`src/rtl/controlador_entrada_saida.sv`:
```
// User I/O sequencer: stalls the core on IN until a debounced ENTER press/release,
// captures OUT values, and freezes the processor on HALT.
module controlador_entrada_saida #(
    parameter int DATA_WIDTH      = 32,
    parameter int SW_WIDTH        = 16,
    parameter int DEBOUNCE_CYCLES = 50000
) (
    input  logic                  clock,
    input  logic                  rst,
    input  logic                  isInsert,
    input  logic                  outWrite,
    input  logic                  isHalt,
    input  logic                  enterBtn,
    input  logic [SW_WIDTH-1:0]   switches,
    input  logic [DATA_WIDTH-1:0] outData,
    output logic                  isInput,
    output logic                  cpuEnable,
    output logic [DATA_WIDTH-1:0] inData,
    output logic [DATA_WIDTH-1:0] outReg,
    output logic                  outValid,
    output logic                  halted,
    output logic [2:0]            ioState
);

    localparam int CW = $clog2(DEBOUNCE_CYCLES + 1);
    localparam logic [CW-1:0] CNT_LAST = CW'(DEBOUNCE_CYCLES - 1);

    typedef enum logic [2:0] {
        RUN          = 3'd0,
        WAIT_PRESS   = 3'd1,
        WAIT_RELEASE = 3'd2,
        COMMIT       = 3'd3,
        HALT         = 3'd4
    } state_t;

    state_t                state_q;
    logic                  sync1_q;
    logic                  sync2_q;
    logic                  db_level_q;
    logic [CW-1:0]         cnt_q;
    logic [CW-1:0]         cnt_d;
    logic                  db_flip;
    logic                  press;
    logic                  release_evt;
    logic [DATA_WIDTH-1:0] in_data_q;
    logic [DATA_WIDTH-1:0] out_reg_q;
    logic                  out_valid_q;

    // A level is accepted once the synced input has disagreed with the
    // debounced level for DEBOUNCE_CYCLES consecutive cycles.
    always_comb begin
        db_flip     = (sync2_q != db_level_q) && (cnt_q == CNT_LAST);
        press       = db_flip & db_level_q;
        release_evt = db_flip & ~db_level_q;
        if ((sync2_q == db_level_q) || db_flip) begin
            cnt_d = '0;
        end else begin
            cnt_d = cnt_q + CW'(1);
        end
    end

    always_ff @(posedge clock or negedge rst) begin
        if (!rst) begin
            sync1_q    <= 1'b1;
            sync2_q    <= 1'b1;
            db_level_q <= 1'b1;
            cnt_q      <= '0;
        end else begin
            sync1_q <= enterBtn;
            sync2_q <= sync1_q;
            cnt_q   <= cnt_d;
            if (db_flip) begin
                db_level_q <= ~db_level_q;
            end
        end
    end

    always_comb begin
        isInput   = (state_q != COMMIT);
        cpuEnable = ((state_q == RUN) && !isHalt && !isInsert) || (state_q == COMMIT);
    end

    always_ff @(posedge clock or negedge rst) begin
        if (!rst) begin
            state_q     <= RUN;
            in_data_q   <= '0;
            out_reg_q   <= '0;
            out_valid_q <= 1'b0;
        end else begin
            out_valid_q <= cpuEnable & outWrite;
            if (cpuEnable && outWrite) begin
                out_reg_q <= outData;
            end
            case (state_q)
                RUN: begin
                    if (isHalt) begin
                        state_q <= HALT;
                    end else if (isInsert) begin
                        state_q <= WAIT_PRESS;
                    end
                end
                WAIT_PRESS: begin
                    if (press) begin
                        state_q   <= WAIT_RELEASE;
                        in_data_q <= DATA_WIDTH'(switches);
                    end
                end
                WAIT_RELEASE: begin
                    if (release_evt) begin
                        state_q <= COMMIT;
                    end
                end
                COMMIT:  state_q <= RUN;
                HALT:    state_q <= HALT;
                default: state_q <= RUN;
            endcase
        end
    end

    assign inData   = in_data_q;
    assign outReg   = out_reg_q;
    assign outValid = out_valid_q;
    assign halted   = (state_q == HALT);
    assign ioState  = state_q;

endmodule

```
`config.mk`:
```
export PLATFORM = asap7
export DESIGN_NAME = controlador_entrada_saida
export DESIGN_NICKNAME = d
export VERILOG_FILES = /design/src/rtl/controlador_entrada_saida.sv
export SDC_FILE = /design/constraint.sdc
export NUM_CORES = 1
export LEC_CHECK = 0
export BUFFER_PORTS_ARGS = -buffer_cell BUFx2_ASAP7_75t_R
export CAP_MARGIN = 25
export CORE_MARGIN = 1.5
export CORE_UTILIZATION = 52
export CORNER = BC
export DETAILED_ROUTE_END_ITERATION = 7
export PLACE_DENSITY_LB_ADDON = 0.1
export SETUP_SLACK_MARGIN = 40.0
export SLEW_MARGIN = 20
export SYNTH_ARGS = -nofsm -noshare
export SYNTH_HDL_FRONTEND = slang
export SYNTH_SLANG_ARGS = --single-unit
```
`constraint.sdc`:
```
# times in ps, capacitances in fF
create_clock -name clock -period 240 [get_ports clock]
set_input_delay 0 -clock clock [delete_from_list [all_inputs] [get_ports clock]]
set_output_delay 0 -clock clock [all_outputs]
set_load 1 [all_outputs]
```
# Word-level counts from Yosys, hierarchy flattened

Index checks and enable logic that the tools add are counted.

Reductions and logical operators: 11
Muxes and demuxes: 6
Add/sub/neg operators: 1
Equality and inequality tests: 11
Bitwise logic cells: 4

Operator list:

| operator                                                                | count |
|---|---|
| 16-bit by 1-bit adder with 16-bit output, second input constant         | 1 |
| 16-bit equality test, second input constant                             | 1 |
| 16-bit 2-to-1 mux                                                       | 1 |
| 3-bit 2-to-1 mux                                                        | 4 |
| 3-bit case mux with 4 select lines                                      | 1 |
| 3-bit by 2-bit equality test with 1-bit output, second input constant   | 2 |
| 1-bit logical AND                                                       | 4 |
| 2-bit inequality test, second input constant                            | 2 |
| 1-bit bitwise AND                                                       | 3 |
| 3-bit by 1-bit equality test with 1-bit output, second input constant   | 1 |
| 3-bit equality test, second input constant                              | 1 |
| 3-bit logical NOT                                                       | 1 |
| 3-bit by 2-bit inequality test with 1-bit output, second input constant | 1 |
| 3-bit inequality test, second input constant                            | 1 |
| 3-bit AND reduction                                                     | 1 |
| 1-bit logical NOT                                                       | 2 |
| 1-bit logical OR                                                        | 2 |
| 2-bit AND reduction                                                     | 1 |
| 1-bit equality test                                                     | 1 |
| 1-bit inequality test                                                   | 1 |
| 1-bit NOT                                                               | 1 |

Input bits: 54
Output and inout port bits: 71
Register bits after elaboration: 71

# Depth between registers and ports, before layout

Gate-level depths: netlist of the first run.

Depth after elaboration: 5
Gate-level depth with buffers: 7
Depth with buffers taken out: 5

# Least setup slack after synthesis of the first run

OpenSTA, ideal clock, no wires.

Path kind: reg-to-reg
From: register cnt_q[0]
To: register in_data_q[10] (netlist: inData[10])
Period minus slack after synthesis: 215.6 ps
Path slack: 24.4 ps
Stages on the path, launching flop included: 7
Data arrival time: 201.0 ps
Cell sequence: DFFASRHQNx1 -> OR4x1 -> OR4x1 -> OR4x2 -> BUFx6f -> NAND2x1 -> OA21x2

Word-level cells in the longest chain between the ends: 4

RTL lines:

| what                          | RTL line | source |
|---|---|---|
| start, declared               | 40       | `logic [CW-1:0] cnt_q;` |
| start signal, assigned        | 71       | `cnt_q <= cnt_d;` |
| 16-bit equality test          | 52       | `db_flip = (sync2_q != db_level_q) && (cnt_q == CNT_LAST);` |
| 1-bit logical AND             | 52       |  |
| 1-bit bitwise AND             | 53       | `press = db_flip & db_level_q;` |
| 2-bit AND reduction (no line) | --       |  |
| end signal, assigned          | 105      | `in_data_q <= DATA_WIDTH'(switches);` |
| end, declared                 | 45       | `logic [DATA_WIDTH-1:0] in_data_q;` |

Every way passes these cells.
A chain may end at the register's enable or synchronous reset.

# Final worst setup path of the first run

From: register cnt_q[2]
To: register in_data_q[0] (netlist: inData[0])

Same word-level chain as after synthesis.

==> results of run 1 <==
-- metrics by stage --
stage | setup WS (ps) | std cells | instance area [um2] | total power (W) | utilization
finish | 21.7 | 816 | 79.3 | 0.00104 | 0.878
global route | 15.5 | 816 | 79.3 | 0.00107 | 0.878
CTS | 24.4 | 733 | 72.9 | 0.000994 | 0.807
detailed placement | 12.5 | 574 | 60.5 | 0.000651 | 0.670
global placement | 17.0 | 574 | 60.5 | 0.000647 | 0.670
floorplan | 27.3 | 412 | 51.8 | 0.000558 | -
-- final cells by class --
type | instances | area [um2]
inverters | 61 | 2.70
tie cells | 87 | 3.81
multi-input cells | 166 | 16.3
well taps | 70 | 2.04
clock inverters | 4 | 0.321
fillers | 302 | 11.0
repair buffers | 345 | 26.0
flip-flops and latches | 71 | 26.9
clock buffers | 12 | 1.20
-- state kept, by name, summed over array words and instances, names as in the netlist --
signal      flops
sync1_q         1
outValid        1
outReg         32
cnt_q          16
inData         16
db_level_q      1
sync2_q         1
ioState         3
-- what timing repair did --
action / CTS / global route
pin swaps: 12 / 7
resized for setup: 7 / 6
setup endpoints to repair: 64 / 32
hold buffers: 124 / 79
setup buffers: 18 / 3
endpoints found under the hold margin: 88 / 48
gates cloned: 1 / 1
-- worst max-delay path by stage --
stage	start	to	slack, ps	cells past startpoint
after global routing	cnt_q[1]	inData[3]	16	6
after global placement	cnt_q[1]	inData[1]	17	6
after CTS	cnt_q[1]	inData[5]	24	6
after detailed placement	cnt_q[1]	inData[3]	12	6
final	cnt_q[2]	inData[0]	22	6
after floorplan	cnt_q[0]	inData[10]	27	6
-- synth_stat cells, types with 2 or more instances --
cell type	number	area [um2]
DFFASRHQNx1	71	26.9
INVx1	60	2.62
AND2x2	33	2.89
AO21x1	32	2.80
NAND2x1	23	2.01
BUFx2	22	1.60
OA21x2	18	1.84
AND3x1	11	0.962
OR3x1	8	0.700
OR4x1	7	0.714
XOR2x2	7	1.12
OR2x2	6	0.525
AND3x2	4	0.408
OAI21x1	4	0.467
BUFx6f	3	0.437
AND4x1	2	0.204
BUFx3	2	0.175
OR5x1	2	0.233
-- critical path, cell delays in order (launching register included) --
cell	delay [ps]
DFFASRHQNx1	51
OR4x1	33
OR4x1	30
OR4x2	41
BUFx6f	23
NAND2x2	8
OA21x2	17
-- cell families (layout without fill, tap and decap cells) --
logic type | after synthesis | after routing | share of synthesized area
and+or+nand+nor | 100 | 100 | 0.191
buffers and inverters | 88 | 422 | 0.102
DFF | 71 | 71 | 0.560
AOI/OAI and AO/OA | 58 | 58 | 0.119
xor gates and xnor gates | 8 | 8 | 0.0267
other | 2 | 87 | 0.00182
-- placed cells by master, fill, tap and decap left out --
master	netlist	final
NAND3x1	1	1
BUFx2	22	322
AND2x2	33	33
AND2x4	1	1
BUFx3	2	26
OR2x2	6	6
BUFx12	0	2
AO211x2	1	1
OR4x1	7	7
OR3x2	0	1
DFFASRHQNx1	71	71
OR5x1	2	2
TIEHIx1	1	71
OR3x1	8	7
BUFx6f	3	7
XOR2x2	7	7
OR4x2	1	1
NAND2x2	0	2
NAND2x1	23	21
INVx5	0	1
OA211x2	1	1
AOI21x1	1	1
NOR2x1	1	1
AND3x1	11	11
AO21x1	32	32
TIELOx1	1	16
AND3x2	4	4
OA21x2	18	18
AND4x1	2	2
INVx1	60	59
AO22x1	1	1
OAI21x1	4	4
XNOR2x2	1	1
INVx2	1	2
INVx3	0	3
-- report_power, final --
group          internal [W]  switching, W  leakage (nW)  total [W]
Clock              0.000122      0.000169          1.12   0.000291
Sequential         0.000373     0.0000185          7.57   0.000392
Combinational      0.000215      0.000146          33.9   0.000361
Total              0.000710      0.000333          42.6    0.00104
-- per-layer routing --
layer  up-vias  track usage  part of all wire
M7           -            0                 0
M6           0            0                 0
M5           0       0.0389             0.054
M4          95       0.0214              0.11
M3         460        0.209              0.55
M2        2536        0.197              0.28
M1        1746            -                 -
==> results.cfg, run 1 <==
[outcome]
status = complete, no violations

[timing]
max_freq_mhz = 4580
slew_viol_final = 0
holdWs_ps = 2.24
relSlewSlack = 0.615
worst_pin_slew_ps = 123
finalSetupViolCount = 0
min_period_over_period = 0.910
tns_ps = 0
rsz0062_at_grt = true
hold_viol = 0
skew_ps = 4.14
finalCriticalPeriod_ps = 218

[hold_path]
hold_path_class = input pin to register
hold_depth = 5
min_from = outData[1]
holdPathEnd = outReg[1]

[worst_setup_path]
end_kind = register
r2r_start = cnt_q[2]
reg2regPathDepth = 6
required_ps = 273
cp.arrival_ps = 252
reg2reg_slack_ps = 22
worst-setup-path-type = register to register
r2r_end = inData[0]
crit_fanout = 8
start_kind = register

[routing]
firstDrtPassIters = 3
dr_wl_m4_um = 173
drc = 0
drtIter0Drc = 89
wl_per_cell_um = 1.87
dr_wl_m3_um = 840
wl_m2_um = 431
num_vias = 4837
vias_per_cell = 5.93
routed_wl_um = 1530
ant_nets = 0

[cts]
htreeDepth = 3
cts_tree = done
clock_latency_ps = 47
clkTransAtPathRegs_ps = 28
cts_buffer_depth = 2
cts_buffers = 9
cts_root_buf = BUFx2
cts_sinks = 71

[cells_and_area]
layout-drive-gt1-share = 0.588
final_nets = 795
diodes = 0
area_growth_pct = 65.0

[floorplanning]
start_util = 0.532
dieArea_um2 = 159
core_um2 = 90.3
die_w_um = 12.6
ios = 125
rows = 35
fp.dieH_um = 12.6

[yosys]
syn_area_um2 = 48.0
postSynth.asyncResetShare = 1.00
syn_area_per_cell_um2 = 0.147
synth_flop_cell = DFFASRHQNx1
ys_types = 30
yosysWarningCount = 1
ys_seq_elements = 71
syn-instance-count = 327
ys_seq_area_frac = 0.560

[power_and_ir_drop]
peakVddDrop_mv = 5.14
pwr_density_cell_nw_per_um2 = 13200
p_leak_nw = 42.6

[global_routing]
grt_pass1_vias = 4163
grt_max_degree = 35
grt-ovfl-total = 0
grt_usage = 0.0959
grt_pass1_wl_um = 2000

[placed_design]
hpwl_um = 771
port_buffers = 108
place.gp.congestion = 0.520

[flow_run]
cap_violations = 0
Power figures use the tool's default switching activity.
==> run 2, diff against run 1 <==
HOLD_SLACK_MARGIN = 3.0   (was not set)
==> results.cfg, run 2 (synthesized netlist as in run 1, its figures left out) <==
[outcome]
status = complete, no violations

[floorplanning]
dieArea_um2 = 159
core_um2 = 90.3
rows = 35
die_w_um = 12.6
fp.dieH_um = 12.6
start_util = 0.532
ios = 125

[flow_run]
cap_violations = 0

[worst_setup_path]
crit_buf_inv = 1
critical-path-max-stage-delay_ps = 50
required_ps = 275
start_kind = register
end_kind = register
worst_path_most_repeated_cell = OR4x1
crit_family = simple AND/OR/NAND/NOR gates
crit_path_cell_trace = OR4x1 -> OR4x1 -> OR4x2 -> BUFx6f -> NAND2x1 -> OA21x2
crit_fanout = 8
worst-setup-path-type = register to register
slowest_stage = DFFASRHQNx1
cp.arrival_ps = 256

[timing]
tns_ps = 0
min_period_over_period = 0.919
hold_viol = 0
finalSetupViolCount = 0
slew_viol_final = 0
finalCriticalPeriod_ps = 221
max_freq_mhz = 4530
skew_ps = 4.25
relSlewSlack = 0.610
rsz0062_at_grt = true
worst_pin_slew_ps = 125

[power_and_ir_drop]
clkPwrFrac = 0.279
power_frac_seq = 0.374
p_switching_w = 0.000336
swShare = 0.321
power_w = 0.00105
comb_power_share = 0.347
p_leak_nw = 43.4
p_int_w = 0.000711
peakVddDrop_mv = 5.22
pwr_density_cell_nw_per_um2 = 13100

[global_routing]
grt_usage = 0.0958
grt-ovfl-total = 0
grt_pass1_vias = 4154
grt_max_degree = 36
grt_pass1_wl_um = 1990

[placed_design]
place.gp.congestion = 0.520
dpl.cell_count = 574
port_buffers = 108
hpwl_um = 771

[cts]
cts_root_buf = BUFx2
cts_sinks = 71
clock_latency_ps = 47
htreeDepth = 3
cts_tree = done
cts_buffers = 9
clkTransAtPathRegs_ps = 27
cts_buffer_depth = 2

[routing]
drtIter0Drc = 101
num_vias = 4872
wl_per_cell_um = 1.94
routed_wl_um = 1600
ant_nets = 0
firstDrtPassIters = 4
vias_per_cell = 5.91
drc = 0

[cells_and_area]
stdcell_count = 825
layout_common_cells = 327 x BUFx2, 71 x DFFASRHQNx1, 71 x TIEHIx1
largest_register_ffs = 32
diodes = 0
fillers = 313
final_nets = 804
layout_commonest_cell = BUFx2
layout-drive-gt1-share = 0.595
area_growth_pct = 66.6

[hold_path]
hold_path_class = input pin to register
## run 2: cell count changes in the layout (fill, tap and decap cells not counted)
cell	previous run	this run
BUFx2	322	327
BUFx3	26	30
INVx1	59	58
INVx2	2	3
## run 2: metrics by stage
| stage | worst slack [ps] | instance area, um2 | hold WS (ps) | utilization |
|---|---|---|---|---|
| after floorplan | 27.3 | 51.8 | -25.8 | - |
| after global placement | 17.0 | 60.5 | 1.08 | 0.670 |
| after detailed placement | 12.5 | 60.5 | 1.14 | 0.670 |
| after CTS | 24.4 | 73.0 | -28.3 | 0.808 |
| after global routing | 15.2 | 80.0 | 5.80 | 0.886 |
| final | 19.3 | 80.0 | 8.11 | 0.886 |
## run 2: path summary, 6_finish.rpt
| path | startpoint | endpoint | slack [ps] | depth (start not counted) |
|---|---|---|---|---|
| min in group asynchronous | rst | sync1_q | 10 | 6 |
| hold reg to reg | sync1_q | sync2_q | 32 | 1 |
| setup / recovery | cnt_q[1] | inData[8] | 19 | 6 |
| hold / removal | isHalt | ioState[0] | 8 | 6 |
| setup reg to reg | cnt_q[1] | inData[8] | 19 | 6 |
| max in group asynchronous | rst | sync2_q | 151 | 6 |
## run 2: area by class of cell
class                   instances  area [um2]  area share
flip-flops and latches         71        26.9       0.336
repair buffers                354        26.8       0.334
multi-input cells             166        16.3       0.203
tie cells                      87        3.81      0.0476
inverters                      61        2.71      0.0339
well taps                      70        2.04      0.0255
clock buffers                  12        1.20      0.0149
clock inverters                 4       0.321     0.00401
## run 2: repair_timing
action                                  4_1_cts  5_1_grt
hold buffers                                125       81
setup buffers                                18        6
cloned                                        1        4
endpoints found under the setup margin       64       32
pin swaps                                    12        8
hold endpoints to repair                     88       48
gates resized for setup                       7        8
## run 2: routing by layer
| layer | share of wire | up-vias | track usage | wire length [um] |
|---|---|---|---|---|
| M1 | - | 1764 | - | - |
| M2 | 0.27 | 2522 | 0.197 | 428 |
| M3 | 0.55 | 490 | 0.208 | 873 |
| M4 | 0.13 | 96 | 0.0214 | 202 |
| M5 | 0.059 | 0 | 0.0389 | 94 |
| M6 | 0 | 0 | 0 | 0 |
| M7 | 0 | - | 0 | 0 |
## run 2: power groups by stage
stage / clock network, W / logic, W / registers (W)
final: 0.000292 / 0.000364 / 0.000391
after CTS: 0.000286 / 0.000319 / 0.000389
after global routing: 0.000305 / 0.000378 / 0.000393
after global placement: 0 / 0.000248 / 0.000399
after detailed placement: 0 / 0.000251 / 0.000400
after floorplan: 0 / 0.000159 / 0.000399
## run 2: worst reg2reg max path, delay by kind of cell (launching register included)
kind | cells | stage delay [ps]
flops | 1 | 50
compound gates | 1 | 18
buf+inv | 1 | 23
simple gates | 4 | 118
==> run 3, diff against run 2 <==
clock period = 211 ps   (was 240 ps; I/O delays follow)
==> results.cfg, run 3 (synthesized netlist as in run 1, its figures left out) <==
[outcome]
status = finished with violations
violations = negative setup slack

[cells_and_area]
multi_input_area_um2 = 18.6
layout-drive-gt1-share = 0.610
largest_register_ffs = 32
diodes = 0
fillers = 208
stdcell_count = 837
seq_area_um2 = 26.9
area_growth_pct = 76.9
layout_commonest_cell = BUFx2
final_nets = 816
layout_common_cells = 321 x BUFx2, 71 x DFFASRHQNx1, 71 x TIEHIx1

[cts]
cts_root_buf = BUFx2
cts_sinks = 71
cts_buffers = 9
clkTransAtPathRegs_ps = 34
cts_buffer_depth = 2
cts_tree = done
clock_latency_ps = 48
htreeDepth = 3

[routing]
drtIter0Drc = 119
ant_nets = 0
firstDrtPassIters = 4
num_vias = 5298
drc = 0
routed_wl_um = 1960
vias_per_cell = 6.33
wl_per_cell_um = 2.34

[timing]
setup_slack_ps = -4.43
holdWs_ps = 2.36
worst_pin_slew_ps = 62.0
skew_ps = 4.18
rsz0062_at_grt = true
slew_viol_final = 0
relSlewSlack = 0.806
min_period_over_period = 1.02
finalCriticalPeriod_ps = 215
hold_viol = 0
tns_ps = -21.5
finalSetupViolCount = 11
max_freq_mhz = 4640

[floorplanning]
core_um2 = 90.3
ios = 125
rows = 35
die_w_um = 12.6
dieArea_um2 = 159
start_util = 0.532
fp.dieH_um = 12.6

[worst_setup_path]
crit_fanout = 5
required_ps = 247
start_kind = register
end_kind = register
worst-setup-path-type = register to register
cp.arrival_ps = 252

[placed_design]
pre_cts_ws_ps = 1.88
dpl.cell_count = 583
port_buffers = 108
place.gp.congestion = 0.540
hpwl_um = 790

[global_routing]
grt-ovfl-total = 0
grt_max_degree = 37
grt_pass1_wl_um = 2120
grt_usage = 0.102
grt_pass1_vias = 4269

[flow_run]
cap_violations = 0

[hold_path]
hold_path_class = input pin to asynchronous set/reset pin

[power_and_ir_drop]
pwr_density_cell_nw_per_um2 = 15100
peakVddDrop_mv = 6.62
p_leak_nw = 52.2
## run 3: cell types whose count changed in the layout (fill, tap and decap cells not counted), sizes merged
cell / previous run / this run
INV: 65 / 67
AND2: 34 / 35
BUF: 366 / 375
## run 3: metal layers
metal | track usage | wire length (um) | up-vias | share of wire
M3 | 0.214 | 1040 | 632 | 0.53
M2 | 0.210 | 547 | 2778 | 0.28
M7 | 0 | 0 | - | 0
M1 | - | - | 1789 | -
M5 | 0.0331 | 94 | 0 | 0.048
M6 | 0 | 0 | 0 | 0
M4 | 0.0425 | 279 | 99 | 0.14
## run 3: report_power, final
part,switching [W],internal (W)
Clock,0.000201,0.000183
Combinational,0.000184,0.000269
Sequential,0.0000242,0.000424
Total,0.000409,0.000877
## run 3: path summary, 6_finish.rpt
check | startpoint | to | slack (ps) | cells past startpoint
min reg2reg | sync1_q | sync2_q | 33 | 1
max in group asynchronous | rst | db_level_q | 164 | 5
max | cnt_q[2] | cnt_q[15] | -4 | 6
min | rst | inData[6] | 2 | 5
min in group clock | outData[19] | outReg[19] | 9 | 6
max reg2reg | cnt_q[2] | cnt_q[15] | -4 | 6
## run 3: layout make-up
type / count / share of cell area
clock buffer: 13 / 0.0180
clock inverter: 3 / 0.00292
inverter: 61 / 0.0328
multi-input combinational: 167 / 0.219
sequential: 71 / 0.317
tap: 70 / 0.0240
tie: 87 / 0.0448
timing repair buffer: 362 / 0.338
timing repair inverter: 3 / 0.00377
## run 3: metrics by stage
step	total power [W]	utilization	instance area (um2)
after floorplan	0.000640	-	52.4
after global placement	0.000743	0.682	61.6
after detailed placement	0.000747	0.682	61.6
after CTS	0.00116	0.842	76.0
after global routing	0.00131	0.941	85.0
final	0.00129	0.941	85.0
## run 3: timing repair
action,CTS,global route
pin swaps,12,10
hold buffers,127,78
gates cloned,7,1
endpoints found under the hold margin,123,40
endpoints found under the setup margin,68,68
setup buffers,21,4
gates resized for setup,31,48
## run 3: worst max-delay path: stages, from the launching register on
cell	delay, ps
DFFASRHQNx1	47
BUFx3	17
OR5x1	42
OR4x1	33
OR3x1	25
XOR2x2	25
AND2x2	14
